<file path="config.mk">
export PLATFORM = asap7
export DESIGN_NAME = led_frame_serializer
export DESIGN_NICKNAME = d
export VERILOG_FILES = /design/src/rtl/led_frame_serializer.sv
export SDC_FILE = /design/constraint.sdc
export NUM_CORES = 1
export LEC_CHECK = 0
export ABC_AREA = 1
export BUFFER_PORTS_ARGS = -buffer_cell BUFx2_ASAP7_75t_R
export CAP_MARGIN = 20
export CORE_MARGIN = 1
export CORE_UTILIZATION = 54
export CORNER = TC
export DETAILED_ROUTE_END_ITERATION = 10
export MAX_ROUTING_LAYER = M5
export PLACE_DENSITY = 0.83
export RECOVER_POWER = 50
export REMOVE_ABC_BUFFERS = 1
export SLEW_MARGIN = 20
export SYNTH_ARGS = -nofsm -noshare
export SYNTH_HDL_FRONTEND = slang
export SYNTH_SLANG_ARGS = --single-unit
</file>
<file path="constraint.sdc">
# times in ps, capacitances in fF
create_clock -name clk -period 3390 [get_ports clk]
set_clock_uncertainty 15 [all_clocks]
set_input_delay 508.5 -clock clk [delete_from_list [all_inputs] [get_ports clk]]
set_output_delay 508.5 -clock clk [all_outputs]
set_load 5 [all_outputs]
</file>
<file path="src/rtl/led_frame_serializer.sv">
// WS2812-style serializer: captures a frame on start, sends it MSB first as
// pulse-width encoded bits, then holds the line low for the latch period.
module led_frame_serializer #(
  parameter int unsigned NUM_LEDS     = 18,
  parameter int unsigned BITS_PER_LED = 24,
  parameter int unsigned T0H          = 20,
  parameter int unsigned T1H          = 40,
  parameter int unsigned TBIT         = 60,
  parameter int unsigned TRST         = 3000
) (
  input  logic                             clk,
  input  logic                             reset,
  input  logic [NUM_LEDS*BITS_PER_LED-1:0] frame,
  input  logic                             start,
  output logic                             led_dout,
  output logic                             busy,
  output logic                             frame_done
);

  localparam int unsigned NBITS = NUM_LEDS * BITS_PER_LED;
  localparam int unsigned BW    = (NBITS > 1) ? $clog2(NBITS) : 1;
  localparam int unsigned PW    = (TBIT > 1) ? $clog2(TBIT) : 1;
  localparam int unsigned LW    = (TRST > 1) ? $clog2(TRST) : 1;

  localparam logic [BW-1:0] BitLast = BW'(NBITS - 1);
  localparam logic [PW-1:0] PhLast  = PW'(TBIT - 1);
  localparam logic [PW-1:0] T0hCnt  = PW'(T0H);
  localparam logic [PW-1:0] T1hCnt  = PW'(T1H);
  localparam logic [LW-1:0] LatLast = LW'(TRST - 1);

  localparam logic [1:0] StIdle  = 2'd0;
  localparam logic [1:0] StSend  = 2'd1;
  localparam logic [1:0] StLatch = 2'd2;

  logic [1:0]       state_q, state_d;
  logic [NBITS-1:0] shadow_q, shadow_d;
  logic [BW-1:0]    bit_q, bit_d;
  logic [PW-1:0]    phase_q, phase_d;
  logic [LW-1:0]    latch_q, latch_d;
  logic             dout_q, dout_d;
  logic             busy_q, busy_d;
  logic             done_q, done_d;

  always_comb begin
    state_d  = state_q;
    shadow_d = shadow_q;
    bit_d    = bit_q;
    phase_d  = phase_q;
    latch_d  = latch_q;
    case (state_q)
      StIdle: begin
        if (start) begin
          state_d  = StSend;
          shadow_d = frame;
          bit_d    = '0;
          phase_d  = '0;
          latch_d  = '0;
        end
      end
      StSend: begin
        if (phase_q == PhLast) begin
          phase_d  = '0;
          // Shadow shifts left so the bit in flight is always its MSB.
          shadow_d = shadow_q << 1;
          if (bit_q == BitLast) begin
            state_d = StLatch;
            bit_d   = '0;
            latch_d = '0;
          end else begin
            bit_d = bit_q + 1'b1;
          end
        end else begin
          phase_d = phase_q + 1'b1;
        end
      end
      StLatch: begin
        if (latch_q == LatLast) begin
          state_d = StIdle;
          latch_d = '0;
        end else begin
          latch_d = latch_q + 1'b1;
        end
      end
      default: state_d = StIdle;
    endcase
  end

  // Outputs are registered from the current state, one cycle behind it.
  always_comb begin
    dout_d = (state_q == StSend) &&
             (phase_q < (shadow_q[NBITS-1] ? T1hCnt : T0hCnt));
    busy_d = (state_q != StIdle);
    done_d = (state_q == StLatch) && (latch_q == LatLast);
  end

  always_ff @(posedge clk or posedge reset) begin
    if (reset) begin
      state_q  <= StIdle;
      shadow_q <= '0;
      bit_q    <= '0;
      phase_q  <= '0;
      latch_q  <= '0;
      dout_q   <= 1'b0;
      busy_q   <= 1'b0;
      done_q   <= 1'b0;
    end else begin
      state_q  <= state_d;
      shadow_q <= shadow_d;
      bit_q    <= bit_d;
      phase_q  <= phase_d;
      latch_q  <= latch_d;
      dout_q   <= dout_d;
      busy_q   <= busy_d;
      done_q   <= done_d;
    end
  end

  assign led_dout   = dout_q;
  assign busy       = busy_q;
  assign frame_done = done_q;

endmodule

</file>
<file path="asap7_excerpts/config.mk">
# Some lines of asap7/config.mk
# The design's config.mk overrides what is set with ?=.
export DONT_USE_CELLS          = *x1p*_ASAP7* *xp*_ASAP7*
export DONT_USE_CELLS          += SDF* ICG*
export IO_PLACER_H             ?= M4
export IO_PLACER_V             ?= M5
export MIN_ROUTING_LAYER       ?= M2
export MIN_CLK_ROUTING_LAYER   ?= M4
export MAX_ROUTING_LAYER       ?= M7
</file>
<file path="asap7_excerpts/tech.lef">
# Some lines of asap7/lef/asap7_tech_1x_201209.lef
LAYER M2
  TYPE ROUTING ;
  DIRECTION HORIZONTAL ;
  WIDTH 0.018 ;
  PITCH 0.045 0.036 ;
END M2
LAYER M3
  TYPE ROUTING ;
  DIRECTION VERTICAL ;
  PITCH 0.036 ;
  WIDTH 0.018 ;
END M3
LAYER M4
  TYPE ROUTING ;
  DIRECTION HORIZONTAL ;
  PITCH 0.048 ;
  WIDTH 0.024 ;
END M4
LAYER M5
  TYPE ROUTING ;
  DIRECTION VERTICAL ;
  PITCH 0.048 ;
  WIDTH 0.024 ;
END M5
LAYER M6
  TYPE ROUTING ;
  DIRECTION HORIZONTAL ;
  PITCH 0.064 ;
  WIDTH 0.032 ;
END M6
LAYER M7
  TYPE ROUTING ;
  DIRECTION VERTICAL ;
  PITCH 0.064 ;
  WIDTH 0.032 ;
  TYPE ROUTING ;
  DIRECTION VERTICAL ;
END M7
# Some lines of asap7/lef/asap7sc7p5t_28_R_1x_220121a.lef
SITE asap7sc7p5t
  CLASS CORE ;
  SIZE 0.054 BY 0.270 ;
END asap7sc7p5t
</file>
<file path="asap7_excerpts/setRC.tcl">
# Some lines of asap7/setRC.tcl
# Resistance in kohm and capacitance in fF, per um of wire. Final timing uses extracted values instead.
set_layer_rc -layer M2 -resistance 4.62311E-02 -capacitance 1.84542E-01
set_layer_rc -layer M3 -resistance 3.63251E-02 -capacitance 1.53955E-01
set_layer_rc -layer M4 -resistance 2.03083E-02 -capacitance 1.89434E-01
set_layer_rc -layer M5 -resistance 1.93005E-02 -capacitance 1.71593E-01
set_layer_rc -layer M6 -resistance 1.18619E-02 -capacitance 1.76146E-01
set_layer_rc -layer M7 -resistance 1.25311E-02 -capacitance 1.47030E-01
set_wire_rc -signal -resistance 3.23151E-02 -capacitance 1.73323E-01
set_wire_rc -clock -resistance 5.13971E-02 -capacitance 1.44549E-01
</file>
<file path="asap7_excerpts/cells.lib">
/* Parts of the Liberty data used for synthesis and timing (excerpt, values as in the source). It
   holds, for a selection of cell families, the type with the most instances after synthesis of run
   1. It also covers part of the worst setup path after synthesis of run 1. Some of that path's arcs
   have their delay table, with only the index points near the path's slews and loads. All files
   have the units and conditions of the first. Everything else is left out. */
/* asap7/lib/NLDM/asap7sc7p5t_AO_RVT_TT_nldm_211120.lib.gz */
library (asap7sc7p5t_AO_RVT_TT_nldm_211120) {
  delay_model : table_lookup;
  capacitive_load_unit (1,ff);
  leakage_power_unit : "1pW";
  time_unit : "1ps";
  voltage_unit : "1V";
  nom_temperature : 25;
  nom_voltage : 0.7;
  operating_conditions (PVT_0P7V_25C) {
    process : 1;
    temperature : 25;
    voltage : 0.7;
  }
  lu_table_template (delay_template_7x7_x1) {
    variable_1 : input_net_transition;
    variable_2 : total_output_net_capacitance;
  }
  cell (AO21x1_ASAP7_75t_R) {
    area : 0.08748;
    leakage_power () {
      value : 121.333;
    }
    pin (Y) {
      direction : output;
      function : "(A1 * A2) + (B)";
      timing () {
        related_pin : "A1";
        timing_sense : positive_unate;
        timing_type : combinational;
        cell_fall (delay_template_7x7_x1) {
          index_1 ("5, 10");
          index_2 ("0.72, 1.44, 2.88");
          values ( \
            "19.7031, 22.7409, 27.9998", \
            "21.1685, 24.2102, 29.479" \
          );
        }
      }
    }
    pin (A1) {
      direction : input;
      capacitance : 0.556025;
    }
    pin (A2) {
      direction : input;
      capacitance : 0.57002;
    }
    pin (B) {
      direction : input;
      capacitance : 0.570737;
    }
  }
}
/* asap7/lib/NLDM/asap7sc7p5t_INVBUF_RVT_TT_nldm_220122.lib.gz */
library (asap7sc7p5t_INVBUF_RVT_TT_nldm_211120) {
  lu_table_template (delay_template_7x7_x1) {
    variable_1 : input_net_transition;
    variable_2 : total_output_net_capacitance;
  }
  cell (BUFx2_ASAP7_75t_R) {
    area : 0.0729;
    leakage_power () {
      value : 136.426;
    }
    pin (Y) {
      direction : output;
      function : "A";
    }
    pin (A) {
      direction : input;
      capacitance : 0.534279;
    }
  }
  cell (INVx1_ASAP7_75t_R) {
    area : 0.04374;
    pin (Y) {
      direction : output;
      function : "!A";
      timing () {
        related_pin : "A";
        timing_sense : negative_unate;
        timing_type : combinational;
        cell_fall (delay_template_7x7_x1) {
          index_1 ("5, 10");
          index_2 ("0.72, 1.44");
          values ( \
            "6.00518, 8.39622", \
            "7.71302, 10.1596" \
          );
        }
      }
    }
    pin (A) {
      direction : input;
      capacitance : 0.619928;
    }
  }
}
/* asap7/lib/NLDM/asap7sc7p5t_OA_RVT_TT_nldm_211120.lib.gz */
library (asap7sc7p5t_OA_RVT_TT_nldm_211120) {
  cell (OAI21x1_ASAP7_75t_R) {
    area : 0.11664;
    leakage_power () {
      value : 140.085;
    }
    pin (Y) {
      direction : output;
      function : "(!A1 * !A2) + (!B)";
    }
    pin (A1) {
      direction : input;
      capacitance : 1.1124;
    }
    pin (A2) {
      direction : input;
      capacitance : 0.952497;
    }
    pin (B) {
      direction : input;
      capacitance : 1.25069;
    }
  }
}
/* asap7/lib/NLDM/asap7sc7p5t_SEQ_RVT_TT_nldm_220123.lib */
library (asap7sc7p5t_SEQ_RVT_TT_nldm_220123) {
  cell (DFFASRHQNx1_ASAP7_75t_R) {
    area : 0.37908;
    leakage_power () {
      value : 288.555;
    }
    pin (QN) {
      direction : output;
      function : "IQN";
    }
    pin (CLK) {
      direction : input;
      capacitance : 0.462899;
    }
    pin (D) {
      direction : input;
      capacitance : 0.561679;
    }
    pin (RESETN) {
      direction : input;
      capacitance : 0.73979;
    }
    pin (SETN) {
      direction : input;
      capacitance : 1.07945;
    }
    ff (IQN,IQNN) {
      clear : "!SETN";
      clocked_on : "CLK";
      next_state : "!D";
      preset : "!RESETN";
    }
  }
}
/* asap7/lib/NLDM/asap7sc7p5t_SIMPLE_RVT_TT_nldm_211120.lib.gz */
library (asap7sc7p5t_SIMPLE_RVT_TT_nldm_211120) {
  lu_table_template (delay_template_7x7_x1) {
    variable_1 : input_net_transition;
    variable_2 : total_output_net_capacitance;
  }
  cell (AND2x4_ASAP7_75t_R) {
    area : 0.1458;
    pin (Y) {
      direction : output;
      function : "(A * B)";
      timing () {
        related_pin : "A";
        timing_sense : positive_unate;
        timing_type : combinational;
        cell_rise (delay_template_7x7_x1) {
          index_1 ("20, 40");
          index_2 ("2.88, 5.76");
          values ( \
            "22.5396, 26.1256", \
            "26.273, 29.9718" \
          );
        }
      }
    }
    pin (A) {
      direction : input;
      capacitance : 1.02282;
    }
    pin (B) {
      direction : input;
      capacitance : 0.986417;
    }
  }
  cell (NAND2x1_ASAP7_75t_R) {
    area : 0.08748;
    pin (Y) {
      direction : output;
      function : "(!A) + (!B)";
      timing () {
        related_pin : "B";
        timing_sense : negative_unate;
        timing_type : combinational;
        cell_fall (delay_template_7x7_x1) {
          index_1 ("20, 40, 80");
          index_2 ("1.44, 2.88");
          values ( \
            "13.1088, 17.7457", \
            "16.8992, 23.1671", \
            "21.3879, 30.0204" \
          );
        }
      }
    }
    pin (A) {
      direction : input;
      capacitance : 0.990183;
    }
    pin (B) {
      direction : input;
      capacitance : 0.990331;
    }
  }
  cell (NOR2x1_ASAP7_75t_R) {
    area : 0.08748;
    leakage_power () {
      value : 82.0628;
    }
    pin (Y) {
      direction : output;
      function : "(!A * !B)";
    }
    pin (A) {
      direction : input;
      capacitance : 1.00136;
    }
    pin (B) {
      direction : input;
      capacitance : 1.01718;
    }
  }
}
</file>
After elaboration in Yosys (flattened, before gate mapping)
Index checks and enable logic that the tools add are counted.
Widths: inputs -> output; s select.
{"block": "totals", "register_bits": 464, "in_bits": 435, "output_inout_bits": 3, "elab_cells": 52}
{"block": "classes", "n_addsub": 3, "n_lt_le_gt_ge": 1, "eq_ne": 9, "n_mux": 21, "reduce_logical": 10}
{"operator": "$mux 432", "n": 2}
{"operator": "$pmux 432 s2", "n": 1}
{"operator": "$mux 12", "n": 4}
{"operator": "$pmux 12 s3", "n": 1}
{"operator": "$mux 9", "n": 3}
{"operator": "$mux 6", "n": 3}
{"operator": "$pmux 9 s2", "n": 1}
{"operator": "$add 12x1->12 const B", "n": 1}
{"operator": "$eq 12x12->1 const B", "n": 1}
{"operator": "$pmux 6 s2", "n": 1}
{"operator": "$add 9x1->9 const B", "n": 1}
{"operator": "$eq 9x9->1 const B", "n": 1}
{"operator": "$mux 2", "n": 4}
{"operator": "$ne 2x2->1 const B", "n": 4}
{"operator": "$reduce_and 4->1", "n": 2}
{"operator": "$add 6x1->6 const B", "n": 1}
{"operator": "$eq 6x6->1 const B", "n": 1}
{"operator": "$lt 6x6->1", "n": 1}
{"operator": "$pmux 2 s3", "n": 1}
{"operator": "$reduce_bool 2->1", "n": 2}
{"operator": "$reduce_and 3->1", "n": 1}
{"operator": "$reduce_bool 3->1", "n": 1}
{"operator": "$eq 2x1->1 const B", "n": 1}
{"operator": "$eq 2x2->1 const B", "n": 1}
{"operator": "other kinds (3)", "n": 4}

Longest topological paths before layout
Gate-level depths: netlist of run 1.
{"block": "depth", "word_depth": 4, "depth_mapped": 9, "ltp_nobuf": 7}

Worst setup path before layout of run 1
OpenSTA, ideal clock, no wires.
{"block": "synth_path", "kind": "input-to-reg", "startpoint": "in start", "endpoint": "reg bit_q[5]", "setup_time_ps": 27.6, "arrival_time_ps": 672.2, "required_time_ps": 3347.4, "path_slack_ps": 2675.2, "cell_stages": 8, "n_path_buf": 2, "path_cell_list": "INVx1 > AO21x1 > INVx2 > AND2x4 > BUFx12f > BUFx2 > NAND2x1 > OAI22x1"}
{"block": "synth_via", "elab_chain_len": 2}
{"element": "start: declaration", "line_no": "14", "text": "input logic start,"}
{"element": "$ne 2x2->1 (no line)"}
{"element": "$reduce_and 3->1 (no line)"}
{"element": "end signal: assignment", "line_no": "109", "text": "bit_q <= bit_d;"}
{"element": "end: declaration", "line_no": "37", "text": "logic [BW-1:0] bit_q, bit_d;"}
No other way between the ends.
A chain may end at the register's enable or synchronous reset.

Use of the excerpt's cells after synthesis of run 1
{"cell_type": "NOR2x1", "n": 888, "total_area_um2": 77.682}
{"cell_type": "AO21x1", "n": 669, "total_area_um2": 58.524}
{"cell_type": "DFFASRHQNx1", "n": 464, "total_area_um2": 175.893}
{"cell_type": "BUFx2", "n": 110, "total_area_um2": 8.019}
{"cell_type": "OAI21x1", "n": 35, "total_area_um2": 4.082}
{"cell_type": "INVx1", "n": 34, "total_area_um2": 1.487}
{"cell_type": "NAND2x1", "n": 32, "total_area_um2": 2.799}
{"cell_type": "AND2x4", "n": 1, "total_area_um2": 0.146}
{"cell_type": "types not in the excerpt (22)", "n": 340, "total_area_um2": 37.310}
{"cell_type": "total", "n": 2573, "total_area_um2": 365.943}

Slew, load and delay along the worst setup path after synthesis of run 1
OpenSTA, ideal clock, no wires.
{"block": "synth_launch", "kind": "input-to-reg", "port_arrival_ps": 508.5}
{"cell_type": "INVx1", "pins": "A -> Y", "edges": "rise -> fall", "input_slew_ps": 0.0, "load_fF": 1.10, "arc_delay_ps": 5.5, "t_out_ps": 514.0}
{"cell_type": "AO21x1", "pins": "A1 -> Y", "edges": "fall -> fall", "input_slew_ps": 8.4, "load_fF": 1.19, "arc_delay_ps": 22.7, "t_out_ps": 536.7}
{"cell_type": "INVx2", "pins": "A -> Y", "edges": "fall -> rise", "input_slew_ps": 14.0, "load_fF": 6.93, "arc_delay_ps": 20.8, "t_out_ps": 557.5}
{"cell_type": "AND2x4", "pins": "A -> Y", "edges": "rise -> rise", "input_slew_ps": 32.5, "load_fF": 2.88, "arc_delay_ps": 24.9, "t_out_ps": 582.4}
{"cell_type": "BUFx12f", "pins": "A -> Y", "edges": "rise -> rise", "input_slew_ps": 12.5, "load_fF": 13.14, "arc_delay_ps": 21.0, "t_out_ps": 603.4}
{"cell_type": "BUFx2", "pins": "A -> Y", "edges": "rise -> rise", "input_slew_ps": 15.3, "load_fF": 8.30, "arc_delay_ps": 35.1, "t_out_ps": 638.5}
{"cell_type": "NAND2x1", "pins": "B -> Y", "edges": "rise -> fall", "input_slew_ps": 39.9, "load_fF": 2.14, "arc_delay_ps": 19.9, "t_out_ps": 658.4}
{"cell_type": "OAI22x1", "pins": "A1 -> Y", "edges": "fall -> rise", "input_slew_ps": 23.7, "load_fF": 0.56, "arc_delay_ps": 13.7, "t_out_ps": 672.2}
{"block": "synth_path_end", "arrival_time_ps": 672.2, "required_time_ps": 3347.4, "path_slack_ps": 2675.2}

==> impl_metrics.csv, run 1 <==
group,metric,value,unit
drt,post_drt_via_cell_ratio,6.89,
sta,setup_viol,0,
worst_setup_path,arrival,1517,ps
sta,relSlewSlack,-122,%
clock_network,clkTransAtPathRegs,15,ps
sta,min_period,1416,ps
pwr,peakVddDrop,0.497,mV
die,die_w,28.0,µm
drt,drt_wl_total,7.11,mm
global_route,track_usage,13.7,%
drt,dr.first_iter.drc_count,969,
placed_design,finalWeightedCongestion,0.611,
die,initial_core_util,54.4,%
drt,wl_m3,3.27,mm
synthesis,ys_seq_area_share,48.1,%
worst_setup_path,worstSetupEndpointType,"async pin",
pwr,switching_share,24.3,%
pwr,p_seq_share,49.9,%
sta,tns,0,ps
synthesis,synth_ff_type,"DFFASRHQNx1",
sta,holdWs,41.7,ps
final_layout,fillers,3431,
global_route,overflow,0,
pwr,power.leakage,370,nW
clock_network,ctsHoldBuffers,0,
clock_network,cts_tree,"built",
clock_network,clock-sinks,464,
pwr,p_per_area,652,nW/µm²
pwr,p_clk_share,44.0,%
final_layout,nets,3770,
synthesis,synthCells,2573,
sta,worst-slew-pin-transition,712,ps
final_layout,antenna_cells,0,
flow_run,drv_cap,2,
worst_hold_path,min_path_type,"reg -> reg",
global_route,grt_pass1_wl,11.3,mm
drt,postRouteAntennaNets,0,
synthesis,async_flop_share,100,%
sta,fmax,0.706,GHz
drt,drt-pass1-iter-count,4,
placed_design,io_buffers,437,
global_route,grt_pass1_vias,22211,
synthesis,ys_top_cells_by_area,"DFFASRHQNx1 48%, NOR2x1 21%, AO21x1 16%",
final_layout,utilization,62.9,%
outcome,violations,"max-capacitance violations, max-slew violations",
drt,wl_m4,853,µm
clock_network,htree_levels,1,
synthesis,yosysTopAreaCellShare,48.1,%
worst_setup_path,worstSetupPathType,"in -> async",
synthesis,ys_warn_count,1,
synthesis,synth.most_common_cell,"NOR2x1",
synthesis,yosysTopAreaCell,"DFFASRHQNx1",
synthesis,yosys-top-cells-count,"888 x NOR2x1, 669 x AO21x1, 464 x DFFASRHQNx1, 200 x AO21x2, 110 x BUFx2",
drt,vias,24785,
die,rows,96,
pwr,combPwrFrac,6.1,%
worst_setup_path,worstSetupStartpointType,"input pin",
clock_network,post-cts-setup-buffers,0,
clock_network,insertion_delay,102,ps
final_layout,area_growth,15.7,%
die,core_area,673,µm²
die,die_y,28.0,µm
drt,wl_m2,2.63,mm
outcome,status,"complete, but fails checks",
synthesis,syn-cell-area,366,µm²
worst_setup_path,cp_max_fo,118,
pwr,internal_power,0.000208,W
sta,rsz0062_at_grt,"no",
clock_network,cts_buffer_depth,3,
clock_network,cts_buffers,26,
pwr,switchingPower,0.0000670,W
sta,slew_violations,506,
sta,post-route-period-util,41.8,%
clock_network,ctsRootBufferMaster,"BUFx8",
drt,routedWlPerCell,1.98,µm
die,io-pin-count,438,
synthesis,yosysUniqueCellTypes,30,
final_layout,multi_input_area,170,µm²
sta,hold_viol,0,
clock_network,cts_resized,0,
placed_design,dp_hpwl,4.90,mm
synthesis,ys_ff_latch,464,
final_layout,regArea,176,µm²
global_route,grt_max_degree,193,
worst_setup_path,reg2reg_slack,2515,ps
die,die_area,786,µm²
drt,drc,0,
synthesis,avgSynthCellArea,0.142,µm²
worst_setup_path,crit_required,3491,ps
final_layout,drive_above_1_share,22.0,%
[power groups by stage]
stage               combinational, W  sequential (W)  clock (W)
floorplan                 0.00000645        0.000146          0
CTS                        0.0000169        0.000137   0.000123
global route               0.0000179        0.000137   0.000127
detailed placement         0.0000168        0.000141          0
finish                     0.0000168        0.000138   0.000121
global placement           0.0000169        0.000141          0
[final cells by class]
cell class,count,share of cell area [%]
inverters,37,0.413
clock buffers,40,2.44
multi-input cells,1876,40.1
repair buffers,466,8.89
tie cells,464,4.79
well taps,241,1.66
flip-flops and latches,464,41.6
clock inverters,7,0.196
[final timing paths]
path / from / end / cells past startpoint
min: phase_q[5] / phase_q[5] / 1
min in group asynchronous: reset / shadow_q[223] / 2
max reg2reg: state_q[1] / shadow_q[121] / 11
max: reset / shadow_q[123] / 5
max in group clk: start / shadow_q[121] / 12
min reg2reg: phase_q[5] / phase_q[5] / 1
[cell families after synthesis]
group	Yosys count	share of synthesized area, %
DFF	464	48.1
AOI/OAI and AO/OA	919	23.2
xor gates and xnor gates	7	0.307
and+or+nand+nor	950	22.8
buffers and inverters	232	5.57
other	1	0.0120
[stage by stage]
stage | worst slack (ps) | cell area, µm² | instances | total power (W)
floorplan | 1554 | 367 | 2841 | 0.000153
global placement | 2296 | 409 | 3539 | 0.000158
detailed placement | 2297 | 409 | 3539 | 0.000158
CTS | 2363 | 420 | 3586 | 0.000277
global route | 1925 | 423 | 3595 | 0.000283
finish | 1974 | 423 | 3595 | 0.000276
[layout by cell type, fill, tap and decap left out, types with 7 or more instances in the layout]
cell and instances:
NOR2x1 888, AO21x1 669, DFFASRHQNx1 464, TIEHIx1 464, BUFx2 447, AO21x2 200
INVx1 35, OAI21x1 35, NAND2x1 32, BUFx16f 24, BUFx8 9, AND2x2 8
BUFx24 8, XOR2x2 7, BUFx3 7
[per-layer routing]
metal	GRT usage (%)	up-vias	part of all wire (%)
M6	-	0	0
M3	19.6	1493	46
M4	3.07	309	12
M7	-	-	0
M1	-	9509	-
M2	26.6	13474	37
M5	2.96	0	5.1
[registers in the layout, indices dropped and copies added, names as in the netlist]
signal	count
shadow_q	432
latch_q	12
bit_q	9
phase_q	6
state_q	2
busy	1
frame_done	1
led_dout	1
[worst max-delay path, cell delays in order]
cell   delay (ps)
BUFx2          15
INVx1         280
BUFx2         248
BUFx2         204
BUFx3         125
Power figures use the tool's default switching activity.
==> inputs of run 2 (changes only) <==
--- a/config.mk
+++ b/config.mk
@@ -9,11 +9,11 @@
 export BUFFER_PORTS_ARGS = -buffer_cell BUFx2_ASAP7_75t_R
 export CAP_MARGIN = 20
 export CORE_MARGIN = 1
-export CORE_UTILIZATION = 54
+export CORE_UTILIZATION = 53
 export CORNER = TC
 export DETAILED_ROUTE_END_ITERATION = 10
 export MAX_ROUTING_LAYER = M5
-export PLACE_DENSITY = 0.83
+export PLACE_DENSITY = 0.84
 export RECOVER_POWER = 50
 export REMOVE_ABC_BUFFERS = 1
 export SLEW_MARGIN = 20
==> constraint.sdc (replaced) <==
# times in ps, capacitances in fF
create_clock -name clk -period 1200 [get_ports clk]
set_clock_uncertainty 15 [all_clocks]
set_input_delay 180 -clock clk [delete_from_list [all_inputs] [get_ports clk]]
set_output_delay 180 -clock clk [all_outputs]
set_load 5 [all_outputs]
==> impl_metrics.csv, run 2 (synthesis gave the netlist of run 1 again) <==
group,metric,value,unit
final_layout,largest_reg_flops,432,
worst_setup_path,path_cells,"INVx1 -> NOR2x1 -> INVx1 -> BUFx2 -> BUFx2 -> NOR2x1 -> AO21x1 -> AO21x2",
clock_network,post-cts-setup-buffers,0,
global_route,grt_pass1_vias,22743,
clock_network,ctsRootBufferMaster,"BUFx8",
final_layout,antenna_cells,0,
placed_design,finalWeightedCongestion,0.617,
final_layout,mostFrequentLayoutCell,"NOR2x1",
sta,setup_viol,0,
global_route,grt_pass1_wl,11.3,mm
pwr,power.leakage,363,nW
drt,drc,0,
drt,routedWlPerCell,1.98,µm
worst_setup_path,worstSetupEndpointType,"flop",
clock_network,insertion_delay,100,ps
placed_design,io_buffers,437,
drt,dr.first_iter.drc_count,1025,
sta,slew_violations,347,
die,core_area,687,µm²
pwr,peakVddDrop,1.27,mV
die,die_w,28.3,µm
worst_setup_path,crit_required,1275,ps
clock_network,ctsHoldBuffers,0,
clock_network,cts_resized,0,
final_layout,area_growth,15.1,%
flow_run,drv_cap,1,
sta,relSlewSlack,-114,%
sta,worst-slew-pin-transition,683,ps
drt,wl_m4,889,µm
die,rows,97,
final_layout,layout_common_cells,"889 x NOR2x1, 669 x AO21x1, 464 x DFFASRHQNx1, 464 x TIEHIx1, 450 x BUFx2",
drt,postRouteAntennaNets,0,
worst_setup_path,worstSetupStartpointType,"flop",
outcome,violations,"max-capacitance violations, max-slew violations",
placed_design,placed_cells,3542,
die,io-pin-count,438,
worst_setup_path,cpMaxStageDelayCell,"BUFx2",
global_route,grt_max_degree,170,
drt,wl_m3,3.26,mm
global_route,track_usage,13.6,%
final_layout,utilization,61.3,%
worst_setup_path,cpPeakStageDelay,178,ps
clock_network,cts_buffer_depth,3,
drt,drt_wl_total,7.11,mm
sta,hold_viol,0,
clock_network,cts_tree,"built",
clock_network,clkTransAtPathRegs,18,ps
final_layout,finalNonFillerCells,3595,
worst_setup_path,arrival,913,ps
final_layout,top_register,"shadow_q",
die,die_y,28.3,µm
global_route,overflow,0,
sta,holdWs,41.9,ps
final_layout,drive_above_1_share,21.9,%
worst_setup_path,crit_family,"buffers and inverters",
worst_setup_path,worst-path-buf-inv,4,
drt,wl_m2,2.52,mm
outcome,status,"complete, but fails checks",
drt,post_drt_via_cell_ratio,6.84,
pwr,power,0.000770,W
sta,rsz0062_at_grt,"no",
sta,post-route-period-util,69.8,%
clock_network,clock-sinks,464,
placed_design,dp_hpwl,4.87,mm
drt,vias,24586,
die,die_area,800,µm²
die,initial_core_util,53.2,%
worst_setup_path,cp_max_fo,78,
clock_network,htree_levels,1,
worst_setup_path,worstSetupPathType,"reg -> reg",
drt,drt-pass1-iter-count,5,
pwr,p_per_area,1830,nW/µm²
worst_hold_path,min_path_type,"reg -> reg",
sta,fmax,1.19,GHz
sta,min_period,838,ps
final_layout,nets,3768,
clock_network,cts_buffers,26,
final_layout,top_regs,"shadow_q: 432 flops, latch_q: 12 flops, bit_q: 9 flops",
run 2: cell type report:
| class | count | area (µm²) |
|---|---|---|
| Inverter | 37 | 1.62 |
| Tap cell | 243 | 7.09 |
| Tie cell | 464 | 20.3 |
| Timing Repair Buffer | 464 | 36.1 |
| Multi-Input combinational cell | 1876 | 170 |
| Clock inverter | 8 | 0.933 |
| Fill cell | 3503 | 266 |
| Sequential cell | 464 | 176 |
| Clock buffer | 39 | 9.83 |
run 2: per-layer routing:
metal  up-vias  global-route usage (%)  part of all wire, %
M6           0                       -                    0
M4         320                    3.12                   13
M7           -                       -                    0
M1        9505                       -                    -
M2       13364                    25.5                   35
M5           0                    3.74                  6.2
M3        1397                    19.4                   46
run 2: path summary, 6_finish.rpt:
kind | from | cells past startpoint | slack, ps | endpoint
setup / recovery | state_q[1] | 8 | 362 | shadow_q[19]
hold / removal | phase_q[5] | 1 | 42 | phase_q[5]
setup reg to reg | state_q[1] | 8 | 362 | shadow_q[19]
hold reg to reg | phase_q[5] | 1 | 42 | phase_q[5]
max in group asynchronous | reset | 5 | 426 | shadow_q[51]
min in group asynchronous | reset | 2 | 240 | shadow_q[222]
run 2: per-stage QoR:
stage	worst slack, ps	setup TNS (ps)	cell area [µm²]
final	362	0	421
after global routing	350	0	421
after CTS	691	0	420
after detailed placement	615	0	409
after global placement	620	0	409
after floorplan	-636	-391609	367
run 2: report_power, final:
group          leakage, nW  internal [W]  switching, W  total (W)
Sequential            95.5      0.000388   0.000000116   0.000388
Combinational          252     0.0000195     0.0000271  0.0000468
Clock                 16.0      0.000173      0.000162   0.000335
